$ cat src/rtl/exp_store_table.sv
// Expected-store table: NUM_CHECKS address/data pairs, synchronous write,
// asynchronous read, cleared to zero by reset.
module exp_store_table #(
  parameter int XLEN       = 32,
  parameter int NUM_CHECKS = 4,
  parameter int IDXW       = 2
) (
  input  logic            clk,
  input  logic            rst_n,
  input  logic            we,
  input  logic [IDXW-1:0] wrIdx,
  input  logic [XLEN-1:0] wrAddr,
  input  logic [XLEN-1:0] wrData,
  input  logic [IDXW-1:0] rdIdx,
  output logic [XLEN-1:0] rdAddr,
  output logic [XLEN-1:0] rdData
);

  logic [NUM_CHECKS-1:0][XLEN-1:0] addrVec;
  logic [NUM_CHECKS-1:0][XLEN-1:0] dataVec;

  for (genvar gi = 0; gi < NUM_CHECKS; gi++) begin : g_entry
    logic [XLEN-1:0] addrReg;
    logic [XLEN-1:0] dataReg;

    // One table entry; written only when its index is selected.
    always_ff @(posedge clk or negedge rst_n) begin
      if (!rst_n) begin
        addrReg <= '0;
        dataReg <= '0;
      end else if (we && (wrIdx == IDXW'(gi))) begin
        addrReg <= wrAddr;
        dataReg <= wrData;
      end
    end

    assign addrVec[gi] = addrReg;
    assign dataVec[gi] = dataReg;
  end

  assign rdAddr = addrVec[rdIdx];
  assign rdData = dataVec[rdIdx];

endmodule

$ cat config.mk
export PLATFORM = ihp-sg13g2
export DESIGN_NAME = exp_store_table
export DESIGN_NICKNAME = d
export VERILOG_FILES = /design/src/rtl/exp_store_table.sv
export SDC_FILE = /design/constraint.sdc
export NUM_CORES = 1
export LEC_CHECK = 0
export ABC_AREA = 0
export BUFFER_PORTS_ARGS = -buffer_cell sg13g2_buf_4
export CAP_MARGIN = 20
export CORE_MARGIN = 20
export CORE_UTILIZATION = 45
export DETAILED_ROUTE_END_ITERATION = 8
export PLACE_DENSITY = 0.69
export SKIP_LAST_GASP = 1
export SLEW_MARGIN = 30
export SYNTH_ARGS = -nofsm -noshare
export SYNTH_HDL_FRONTEND = slang
export SYNTH_SLANG_ARGS = --single-unit
$ cat constraint.sdc
create_clock -name clk -period 0.9 [get_ports clk]
set_input_delay 0.09 -clock clk [delete_from_list [all_inputs] [get_ports clk]]
set_output_delay 0.09 -clock clk [all_outputs]
set_load 0.01 [all_outputs]
# Word-level counts from Yosys, hierarchy flattened

Index checks and enable logic that the tools add are counted.

$lt $le $gt $ge: 1
Equality and inequality tests: 3
Multiplexer cells: 4
Reduce and logical (&&, ||, !) cells: 5

Operators by type and width:

| operator                                                   | count |
|---|---|
| binary-select mux 32 bit (select 2 bit)                    | 2 |
| 2-to-1 mux 32 bit                                          | 2 |
| equality test 2 bit, second input constant                 | 2 |
| logical AND 1 bit                                          | 4 |
| less-than comparator 2 x 3 -> 1 bit, second input constant | 1 |
| equality test 2 x 1 -> 1 bit, second input constant        | 1 |
| logical NOT 2 bit                                          | 1 |

Flip-flop bits (word level): 256
Input port bits: 71

# Longest topological paths before layout

Gate-level depths: netlist of run 1.

Depth after elaboration: 2
Gate-level depth with buffers: 5

# Least setup slack after synthesis of run 1

Ideal clock, no wire load.

Kind: input-to-reg
Start point: input port wrIdx[1]
End point: register g_entry[2].addrReg[0]
Setup time: 0.122 ns
Arrival time: 0.585 ns
Required time: 0.778 ns
Slack: 0.193 ns
Stages on the path: 5
Path buffers: 2
Path through: inv_4 nor3_2 buf_8 buf_16 mux2_1

Longest elaborated chain between the ends: 2

Ends and longest elaborated chain:

| what                 | line | text |
|---|---|---|
| start, declared      | 11   | `input logic [IDXW-1:0] wrIdx,` |
| equality test 2 bit  | 31   | `end else if (we && (wrIdx == IDXW'(gi))) begin` |
| logical AND 1 bit    | 31   |  |
| end signal, assigned | 32   | `addrReg <= wrAddr;` |
| end, declared        | 23   | `logic [XLEN-1:0] addrReg;` |

No other way between the ends.
A chain may end at the register's enable or synchronous reset.

# Worst setup path in the final report of run 1

Start point: register g_entry[2].addrReg[19]
End point: output port rdAddr[19]

Longest elaborated chain between the ends: 2

Ends and longest elaborated chain:

| what                                    | line | text |
|---|---|---|
| binary-select mux 32 bit (select 2 bit) | 41   | `assign rdAddr = addrVec[rdIdx];` |
| 2-to-1 mux 32 bit (not written as such) | 41   |  |
| end, declared                           | 15   | `output logic [XLEN-1:0] rdAddr,` |

No other way between the ends. The select of a mux whose other input is x is not followed.

==> summary.txt, run 1 <==
Floorplanning
  – Die W: 255.9 µm
  – Die ar.: 0.06548 mm²
  – Die Y: 255.9 µm
  – Initial Util: 0.4598
  – Core ar.: 0.04562 mm²
  – Core Rows: 56
  – N_taps: 0
  – I/O pin total: 135

Setup path
  – Worst EP required: 0.81 ns
  – CP Max Fanout: 2
  – Crit end category: primary output
  – Critical path class: reg -> out
  – Arrival time at the worst endpoint: 0.82 ns
  – Setup crit start kind: register

Timing
  – Max-fanout violation count: 0
  – Count of final setup violators: 1
  – Unrepaired setup endpoints after global routing: yes
  – Slew Limit Headroom: 0.9065
  – F_max: 1101 MHz
  – Max-slew violations: 0
  – Final Skew: 0 ns
  – Final setup margin: -0.008411 ns
  – Fin. Hold Viols: 0
  – Fin crit share: 1.009
  – Fin crit period: 0.9084 ns
  – Slew @ Worst Pin: 0.2344 ns

Cells and area
  – Finished Core Util: 0.5806
  – Filler Cells Inserted: 2061
  – Share of layout cells above drive strength 1: 0.3389
  – Synthesis-to-layout area growth: 26.28%
  – # diodes: 0
  – Finished Layout Cells: 959
  – Register area: 0.01263 mm²
  – Multi-input gate area: 0.007134 mm²
  – Layout Nets: 1032

Routing
  – Iteration-0 DRC count of the detailed router: 180
  – 1st-pass router iterations: 4
  – Routed len/inst: 39.06 µm
  – Via count: 6355
  – Routed Antenna Nets: 0
  – Remaining DRCs: 0
  – Final WL: 37.46 mm
  – DR vias/cell: 6.627

Pwr
  – Peak supply drop: 7755 µV
  – Leakage power: 1483 nW
  – Power per cell area: 1212 mW/mm²

GRT
  – Vias in the first global route: 7510
  – First-pass GRT wire length: 57.65 mm
  – Global route overflow: 0
  – Initial antenna violation count: 0
  – Pin count of the biggest net entering global routing: 9
  – Tot GR Track Use: 0.07549

Yosys
  – Seq/Total Area, Yosys: 0.5979
  – Simple-gate share of the synthesized area: 0.002422
  – Synth Cell Area: 0.02097 mm²
  – Yosys warning total: 1
  – Flops & latches, synth: 256
  – Post-synthesis xor/xnor area fraction: 0
  – Multiplexer share of the synthesized area: 0.3377
  – Combinational family with the most area after synthesis: multiplexers
  – Mapped Nets: 695
  – Yosys cell types: 10
  – Mapped Cells: 624
  – Avg Cell Area, Syn: 33.61 µm²
  – Compound-gate portion of the synthesized area: 0

Clocking
  – Worst-skew pair later-pin latency: 0.29 ns
  – Clock sink count: 256
  – H-tree depth: 3
  – Clock-pin transition on the worst setup and hold timing paths: 0.03 ns
  – TritonCTS clock tree: built
  – CTS root buf: buf_8
  – CTS Buffer Depth: 3
  – CTS Buf Count: 41

Placed design
  – Setup Slack @ Placement: -0.05678 ns
  – GP Congestion: 0.5325
  – Post-placement cell count: 846
  – Detailed placer's ending HPWL: 27.91 mm
  – I/O Buffers: 134

Outcome
  – Failing checks: setup timing
  – Outcome: finished with violations

Hold path
  – Min-delay worst type: in -> async

Run
  – Max_cap viols: 0
timing repair:
action / in CTS / in global routing
setup endpoints to repair: 19 / 49
hold buffers: 63 / 1
setup buffers: 0 / 8
endpoints found under the hold margin: 208 / 2
gates resized for setup: 2 / 51
cell usage after synthesis:
| cell type | number | area share |
|---|---|---|
| nand3_1 | 2 | 0.00087 |
| nor3_2 | 2 | 0.0016 |
| buf_16 | 18 | 0.039 |
| buf_8 | 16 | 0.018 |
| buf_4 | 2 | 0.0014 |
| buf_2 | 6 | 0.0026 |
| inv_4 | 2 | 0.0010 |
| mux2_1 | 256 | 0.22 |
| mux4_1 | 64 | 0.12 |
| dfrbpq_1 | 256 | 0.60 |
flip-flops by register name (all words and copies together), names as in the netlist:
name             count
g_entry.dataReg    128
g_entry.addrReg    128
worst max-delay path, cell delays in order, from the launching register on:
cell	delay (ns)
dfrbpq_2	0.18
mux4_1	0.24
buf_8	0.10
layer usage:
layer / up-vias / routed length, µm / global-route usage / share of wire
Metal1: 3308 / - / - / -
Metal3: 31 / 17640 / 0.1270 / 0.47
Metal5: - / 0 / 0 / 0
Metal4: 0 / 150 / 0 / 0.0040
Metal2: 3016 / 19670 / 0.1804 / 0.52
power breakdown:
group | switching [W] | total [W] | internal, W
Clock | 0.00321 | 0.00911 | 0.00589
Sequential | 0.000729 | 0.0187 | 0.0180
Combinational | 0.00142 | 0.00427 | 0.00285
Total | 0.00537 | 0.0321 | 0.0267
cell families after synthesis:
logic type,after synthesis
mux,320
flops,256
simple gates,4
buf+inv,44
final cells by class:
cell class,count,area share
repair buffers,336,0.1902
multi-input cells,324,0.2694
clock buffers,41,0.06282
inverters,2,0.0008220
flip-flops and latches,256,0.4768
cell usage in the layout, fill, tap and decap left out, drive strengths merged:
cell type,n
nand3,2
mux4,64
inv,2
nor3,2
dfrbpq,256
buf,313
dlygate4sd3,64
mux2,256
stage by stage:
step	setup TNS (ns)	total power [W]	area, µm²	hold slack [ns]
after floorplan	0	0.02081	20970	0.1870
after global placement	-1.405	0.02262	23600	0.2944
after detailed placement	-3.120	0.02281	23600	0.2958
after CTS	-0.1654	0.03212	26300	0.004075
after global routing	-0.9520	0.03306	26490	0.1513
final	-0.008411	0.03211	26490	0.1614
final timing paths:
path,startpoint,end,slack [ns],cells past startpoint
max,g_entry[2].addrReg[19],rdAddr[19],-0.008,2
min in group clk,wrIdx[0],g_entry[2].addrReg[3],0.19,4
min reg2reg,g_entry[3].addrReg[14],g_entry[3].addrReg[14],0.31,1
min,rst_n,g_entry[0].addrReg[12],0.16,2
max in group asynchronous,rst_n,g_entry[0].addrReg[19],0.39,3
max reg2reg,g_entry[3].addrReg[28],g_entry[3].addrReg[28],0.42,2
(Power assumes the default switching activity.)
==> inputs of run 2 (changes only) <==
--- a/config.mk
+++ b/config.mk
@@ -5,13 +5,13 @@
 export SDC_FILE = /design/constraint.sdc
 export NUM_CORES = 1
 export LEC_CHECK = 0
-export ABC_AREA = 0
+export ABC_AREA = 1
 export BUFFER_PORTS_ARGS = -buffer_cell sg13g2_buf_4
 export CAP_MARGIN = 20
 export CORE_MARGIN = 20
-export CORE_UTILIZATION = 45
+export CORE_UTILIZATION = 50
 export DETAILED_ROUTE_END_ITERATION = 8
-export PLACE_DENSITY = 0.69
+export PLACE_DENSITY = 0.74
 export SKIP_LAST_GASP = 1
 export SLEW_MARGIN = 30
 export SYNTH_ARGS = -nofsm -noshare
==> summary.txt, run 2 <==
Timing
  – Max-slew violations: 0 (unchanged)
  – Slew @ Worst Pin: 0.2528 ns (+0.01846 ns)
  – Fin crit period: 0.9453 ns (+0.03689 ns)
  – Count of final setup violators: 11 (+10)
  – Final setup margin: -0.04530 ns (-0.03689 ns)
  – Setup TNS: -0.1294 ns (-0.1210 ns)
  – Fin. Hold Viols: 0 (unchanged)
  – Fin crit share: 1.050 (+0.04099)
  – Unrepaired setup endpoints after global routing: yes
  – Max-fanout violation count: 0 (unchanged)
  – Final Skew: 0 ns (unchanged)
  – Slew Limit Headroom: 0.8992 (-0.007363)
  – F_max: 1058 MHz (-3.9%)

Floorplanning
  – Initial Util: 0.5111 (+0.05137)
  – Core ar.: 0.04893 mm² (+7.3%)
  – N_taps: 0 (unchanged)
  – Die W: 263.7 µm (+3.0%)
  – Die Y: 263.7 µm (+3.0%)
  – Core Rows: 58 (+3.6%)
  – Die ar.: 0.06952 mm² (+6.2%)
  – I/O pin total: 135 (unchanged)

Clocking
  – CTS root buf: buf_8
  – TritonCTS clock tree: built
  – Clock-pin transition on the worst setup and hold timing paths: 0.03 ns (about the same)
  – Clock sink count: 256 (unchanged)
  – Worst-skew pair later-pin latency: 0.28 ns (about the same)
  – H-tree depth: 3 (unchanged)
  – CTS Buffer Depth: 3 (unchanged)
  – CTS Buf Count: 41 (unchanged)

Pwr
  – Switch share: 0.1963 (+0.02916)
  – Pint: 0.02685 W (+0.38%)
  – Leakage power: 1235 nW (-17%)
  – Combinational power share: 0.168 (+0.035)
  – Power per cell area: 970.2 mW/mm² (-20%)
  – Overall Power: 0.03340 W (+4.0%)
  – Seq pwr share: 0.557 (-0.026)
  – Peak supply drop: 30800 µV (+300%)
  – Clock Power Share: 0.276 (-0.008)
  – Switching power: 0.006556 W (+22%)

Setup path
  – Setup crit start kind: primary input
  – CP Max Fanout: 7 (+5)
  – Crit end category: primary output
  – Arrival time at the worst endpoint: 0.86 ns (+0.04 ns)
  – R2r setup slk: -0.03 ns (-0.45 ns)
  – Critical path class: in -> out
  – Worst EP required: 0.81 ns (about the same)

Cells and area
  – Multi-input gate area: 0.01156 mm² (+62%)
  – Register area: 0.01284 mm² (+1.6%)
  – Filler Cells Inserted: 2220 (+7.7%)
  – Most frequent cells in the layout: nand2_1, buf_1, nand2_2, dfrbpq_2
  – Synthesis-to-layout area growth: 37.65%
  – Finished Cell Area: 0.03443 mm² (+30%)
  – Commonest non-fill, non-tap cell in the layout: nand2_1
  – Share of layout cells above drive strength 1: 0.3789 (+0.04005)
  – # diodes: 0 (unchanged)
  – Largest regs: g_entry.addrReg x128, g_entry.dataReg x128
  – Layout Nets: 2353 (+130%)

Outcome
  – Failing checks: setup timing
  – Outcome: finished with violations

Yosys
  – Top cell type's share of synthesized area: 0.5014 (-0.09651)
  – Yosys warning total: 1 (unchanged)
  – Top cells by area, synth: dfrbpq_1, nand2_1, buf_8
  – Flops & latches, synth: 256 (unchanged)
  – Mapped Nets: 1801 (+160%)
  – Seq/Total Area, Yosys: 0.5014 (-0.09651)
  – Largest area contributor in the netlist: dfrbpq_1
  – Top post-synthesis cells by count: nand2_1, dfrbpq_1, nand3_1
  – Synth Flop Type: dfrbpq_1
  – Avg Cell Area, Syn: 14.46 µm² (-57%)
  – Synth Cell Area: 0.02501 mm² (+19%)
  – Mapped Cells: 1730 (+180%)
  – Yosys cell types: 13 (+3)
  – Most common cell in the netlist: nand2_1

Routing
  – Top Metal Used: Metal5
  – DR vias/cell: 5.632 (-15%)
  – Routed len/inst: 25.70 µm (-34%)
  – Remaining DRCs: 0 (unchanged)
  – Wl on Metal2: 32.18 mm (+64%)
  – Final WL: 58.60 mm (+56%)
  – Iteration-0 DRC count of the detailed router: 733 (+310%)
  – Metal3 WL: 24.14 mm (+37%)
  – 1st-pass router iterations: 5 (+1)
  – Metal4 wire length: 2.269 mm (+1400%)
  – Via count: 12.84k (+100%)
  – Routed Antenna Nets: 0 (unchanged)

Placed design
  – GP Congestion: 0.5212 (-2.1%)
  – I/O Buffers: 134 (unchanged)
  – Placed cell area: 0.02824 mm² (+20%)
  – Detailed placer's ending HPWL: 40.22 mm (+44%)

GRT
  – Initial antenna violation count: 0 (unchanged)
  – Pin count of the biggest net entering global routing: 9 (unchanged)
  – Tot GR Track Use: 0.1024 (+0.02694)
  – Global route overflow: 0 (unchanged)
  – First-pass GRT wire length: 85.10 mm (+48%)
  – Vias in the first global route: 12.51k (+67%)

Run
  – Max_cap viols: 0 (unchanged)

Hold path
  – Min-delay worst type: in -> reg
## run 2: path summary, 6_finish.rpt
| check | start | to | cells past startpoint |
|---|---|---|---|
| min in group asynchronous | rst_n | g_entry[1].addrReg[22] | 2 |
| max | rdIdx[0] | rdData[16] | 8 |
| max in group asynchronous | rst_n | g_entry[0].dataReg[3] | 3 |
| min | wrIdx[1] | g_entry[1].dataReg[31] | 4 |
| max reg2reg | g_entry[2].addrReg[23] | g_entry[2].addrReg[23] | 9 |
| min reg2reg | g_entry[0].dataReg[12] | g_entry[0].dataReg[12] | 2 |
## run 2: cell families (layout without fill, tap and decap cells)
group | after synthesis | after routing | synth area share
AND/OR/NAND/NOR | 1353 | 1353 | 0.4123
flip-flops | 256 | 256 | 0.5014
buffers and inverters | 121 | 671 | 0.08633
## run 2: stage by stage
step | worst slack [ns] | util | cells | hold WS [ns]
after floorplan | 0.2249 | - | 1730 | 0.1870
after global placement | -0.05485 | 0.5766 | 1994 | 0.2673
after detailed placement | -0.2375 | 0.5770 | 1997 | 0.2702
after CTS | -0.03595 | 0.6502 | 2153 | 0.07483
after global routing | -0.1193 | 0.7036 | 2280 | 0.09559
final | -0.04530 | 0.7036 | 2280 | 0.08982
## run 2: what timing repair did
action / in CTS / in global routing
endpoints found under the hold margin: 253 / 0
setup buffers: 50 / 127
gates resized for setup: 122 / 463
pin swaps: 43 / 115
endpoints found under the setup margin: 63 / 73
cloned: 0 / 0
hold buffers: 65 / 0
## run 2: metal layers
metal	track usage	up-vias
Metal4	0	2
Metal1	-	6620
Metal2	0.2602	5876
Metal5	0	-
Metal3	0.1600	344
## run 2: power groups by stage
stage	registers [W]	clock network, W	logic [W]
final	0.0186	0.00921	0.00560
after global routing	0.0187	0.00962	0.00611
after CTS	0.0183	0.00921	0.00454
after detailed placement	0.0183	0	0.00397
after global placement	0.0183	0	0.00386
after floorplan	0.0181	0	0.00231
## run 2: final cells by class
class | count | area share
repair buffers | 625 | 0.2416
inverters | 5 | 0.001581
multi-input cells | 1353 | 0.3357
clock buffers | 41 | 0.04833
flip-flops and latches | 256 | 0.3728
## run 2: critical path, cell delays in order
cell	delay, ns
buf_8	0.08
inv_8	0.04
buf_4	0.12
buf_1	0.13
nand2_1	0.11
nor2b_2	0.12
nor2_2	0.08
buf_8	0.09
==> inputs of run 3 (changes only) <==
--- a/config.mk
+++ b/config.mk
@@ -12,6 +12,7 @@
 export CORE_UTILIZATION = 50
 export DETAILED_ROUTE_END_ITERATION = 8
 export PLACE_DENSITY = 0.74
+export RECOVER_POWER = 50
 export SKIP_LAST_GASP = 1
 export SLEW_MARGIN = 30
 export SYNTH_ARGS = -nofsm -noshare
==> summary.txt, run 3 (synthesis results as in run 2) <==
Routing
  – Final WL: 58.58 mm (about the same)
  – DR vias/cell: 5.644 (+0.21%)
  – Routed len/inst: 25.69 µm (about the same)
  – Metal4 wire length: 2.332 mm (+2.8%)
  – Top Metal Used: Metal4
  – Metal3 WL: 24.09 mm (-0.18%)
  – 1st-pass router iterations: 4 (-1)
  – Wl on Metal2: 32.15 mm (about the same)
  – Remaining DRCs: 0 (unchanged)
  – Routed Antenna Nets: 0 (unchanged)
  – Via count: 12.87k (+0.21%)
  – Iteration-0 DRC count of the detailed router: 720 (-1.8%)

Timing
  – Fin crit share: 1.044 (-0.005905)
  – Final setup margin: -0.03998 ns (+0.005314 ns)
  – Slew Limit Headroom: 0.8929 (-0.006252)
  – Final Skew: 0 ns (unchanged)
  – Unrepaired setup endpoints after global routing: yes
  – Count of final setup violators: 10 (-1)
  – F_max: 1064 MHz (+0.57%)
  – Hold_ws: 0.08634 ns (-0.003481 ns)
  – Slew @ Worst Pin: 0.2685 ns (+0.01568 ns)
  – Max-slew violations: 0 (unchanged)
  – Fin crit period: 0.9400 ns (-0.005314 ns)
  – Max-fanout violation count: 0 (unchanged)
  – Fin. Hold Viols: 0 (unchanged)

Setup path
  – Delay of the slowest critical-path stage: 0.13 ns (about the same)
  – Worst EP required: 0.81 ns (about the same)
  – Slowest-stage cell, CP: buf_1
  – R2R Path Start: g_entry[2].addrReg[23]
  – CP most frequent cell: buf_8
  – Worst Setup SP: rdIdx[0]
  – Setup crit start kind: primary input
  – Cells along the critical path: buf_8 > inv_8 > buf_4 > buf_1 > nand2_1 > nor2b_2 > nor2_2 > buf_8
  – Crit end category: primary output
  – CP Max Fanout: 7 (unchanged)
  – Critical path class: in -> out
  – Largest delay share family, worst path: buffers and inverters
  – Crit path buf inv count: 5 (unchanged)
  – Arrival time at the worst endpoint: 0.85 ns (about the same)

Clocking
  – CTS Buf Count: 41 (unchanged)
  – Clock-pin transition on the worst setup and hold timing paths: 0.03 ns (about the same)
  – Worst-skew pair later-pin latency: 0.28 ns (about the same)
  – TritonCTS clock tree: built
  – CTS root buf: buf_8
  – Clock sink count: 256 (unchanged)
  – H-tree depth: 3 (unchanged)
  – CTS Buffer Depth: 3 (unchanged)

GRT
  – Pin count of the biggest net entering global routing: 9 (unchanged)
  – First-pass GRT wire length: 85.10 mm (unchanged)
  – Global route overflow: 0 (unchanged)
  – Vias in the first global route: 12.51k (unchanged)
  – Tot GR Track Use: 0.1024 (unchanged)
  – Initial antenna violation count: 0 (unchanged)

Floorplanning
  – Initial Util: 0.5111 (unchanged)
  – N_taps: 0 (unchanged)
  – Core Rows: 58 (unchanged)
  – Die W: 263.7 µm (unchanged)
  – I/O pin total: 135 (unchanged)
  – Core ar.: 0.04893 mm² (unchanged)
  – Die ar.: 0.06952 mm² (unchanged)
  – Die Y: 263.7 µm (unchanged)

Cells and area
  – Most frequent cells in the layout: nand2_1, buf_1, nand2_2, dfrbpq_2, nand3_1
  – Layout Nets: 2353 (unchanged)
  – Commonest non-fill, non-tap cell in the layout: nand2_1
  – Synthesis-to-layout area growth: 35.98%
  – Largest regs: g_entry.addrReg x128, g_entry.dataReg x128
  – Share of layout cells above drive strength 1: 0.3658 (-0.01316)
  – # diodes: 0 (unchanged)

Placed design
  – I/O Buffers: 134 (unchanged)
  – Detailed placer's ending HPWL: 40.22 mm (unchanged)
  – GP Congestion: 0.5212 (unchanged)
  – Setup Slack @ Placement: -0.2375 ns (unchanged)

Run
  – Max_cap viols: 0 (unchanged)

Pwr
  – Power per cell area: 979.3 mW/mm² (+0.94%)
  – Peak supply drop: 30820 µV (about the same)
  – Leakage power: 1244 nW (+0.73%)

Hold path
  – Min-delay worst type: in -> reg
  – Hold path start: wrIdx[1]

Outcome
  – Outcome: finished with violations
  – Failing checks: setup timing
==> run 3: changes by cell type in the layout (fill, tap and decap cells not counted) <==
cell	delta
buf_8	-19
buf_16	-1
buf_1	+29
buf_4	-9
nor2_2	-1
nor2_1	+1
==> run 3: what timing repair did <==
item | 4_1_cts | 5_1_grt
hold buffers | 65 | 0
resized for setup | 122 | 463
pin swaps | 43 | 115
setup buffers | 50 | 127
hold endpoints to repair | 253 | 0
setup endpoints to repair | 63 | 73
==> run 3: routing by layer <==
metal / up-vias / GRT usage
Metal1: 6621 / -
Metal2: 5879 / 0.2602
Metal5: - / 0
Metal4: 0 / 0
Metal3: 369 / 0.1600
==> run 3: stage by stage <==
stage | std cells | cell area [µm²] | total power, W | TNS (ns) | util
floorplan | 1730 | 25010 | 0.02043 | 0 | -
finish | 2280 | 34010 | 0.03331 | -0.1298 | 0.6950
global route | 2280 | 34010 | 0.03431 | -2.936 | 0.6950
global placement | 1994 | 28210 | 0.02214 | -0.6006 | 0.5766
CTS | 2153 | 31820 | 0.03200 | -0.4644 | 0.6502
detailed placement | 1997 | 28240 | 0.02228 | -7.396 | 0.5770
==> run 3: worst reg2reg max path, delay by kind of cell (launching register included) <==
| family | cells | stage delay (ns) |
|---|---|---|
| flops | 1 | 0.19 |
| simple gates | 2 | 0.11 |
| buf+inv | 7 | 0.50 |
==> run 3: layout make-up <==
type / count / area, µm²
clock buffers: 41 / 1664
fillers: 2266 / 14920
inverters: 5 / 54.43
multi-input cells: 1353 / 11550
flip-flops and latches: 256 / 12840
repair buffers: 625 / 7905
==> run 3: final timing paths <==
| check | cells past startpoint | slack [ns] | endpoint |
|---|---|---|---|
| setup / recovery | 8 | -0.04 | rdData[16] |
| min in group asynchronous | 2 | 0.33 | g_entry[0].dataReg[11] |
| max in group asynchronous | 4 | 0.05 | g_entry[0].dataReg[28] |
| hold reg to reg | 2 | 0.29 | g_entry[0].dataReg[12] |
| setup reg to reg | 9 | -0.03 | g_entry[2].addrReg[23] |
| hold / removal | 4 | 0.09 | g_entry[1].dataReg[31] |
==> run 3: where the power goes <==
| part | internal (W) | switching (W) |
|---|---|---|
| logic | 0.00298 | 0.00253 |
| clock network | 0.00590 | 0.00332 |
| registers | 0.0179 | 0.000704 |
| total | 0.0268 | 0.00655 |
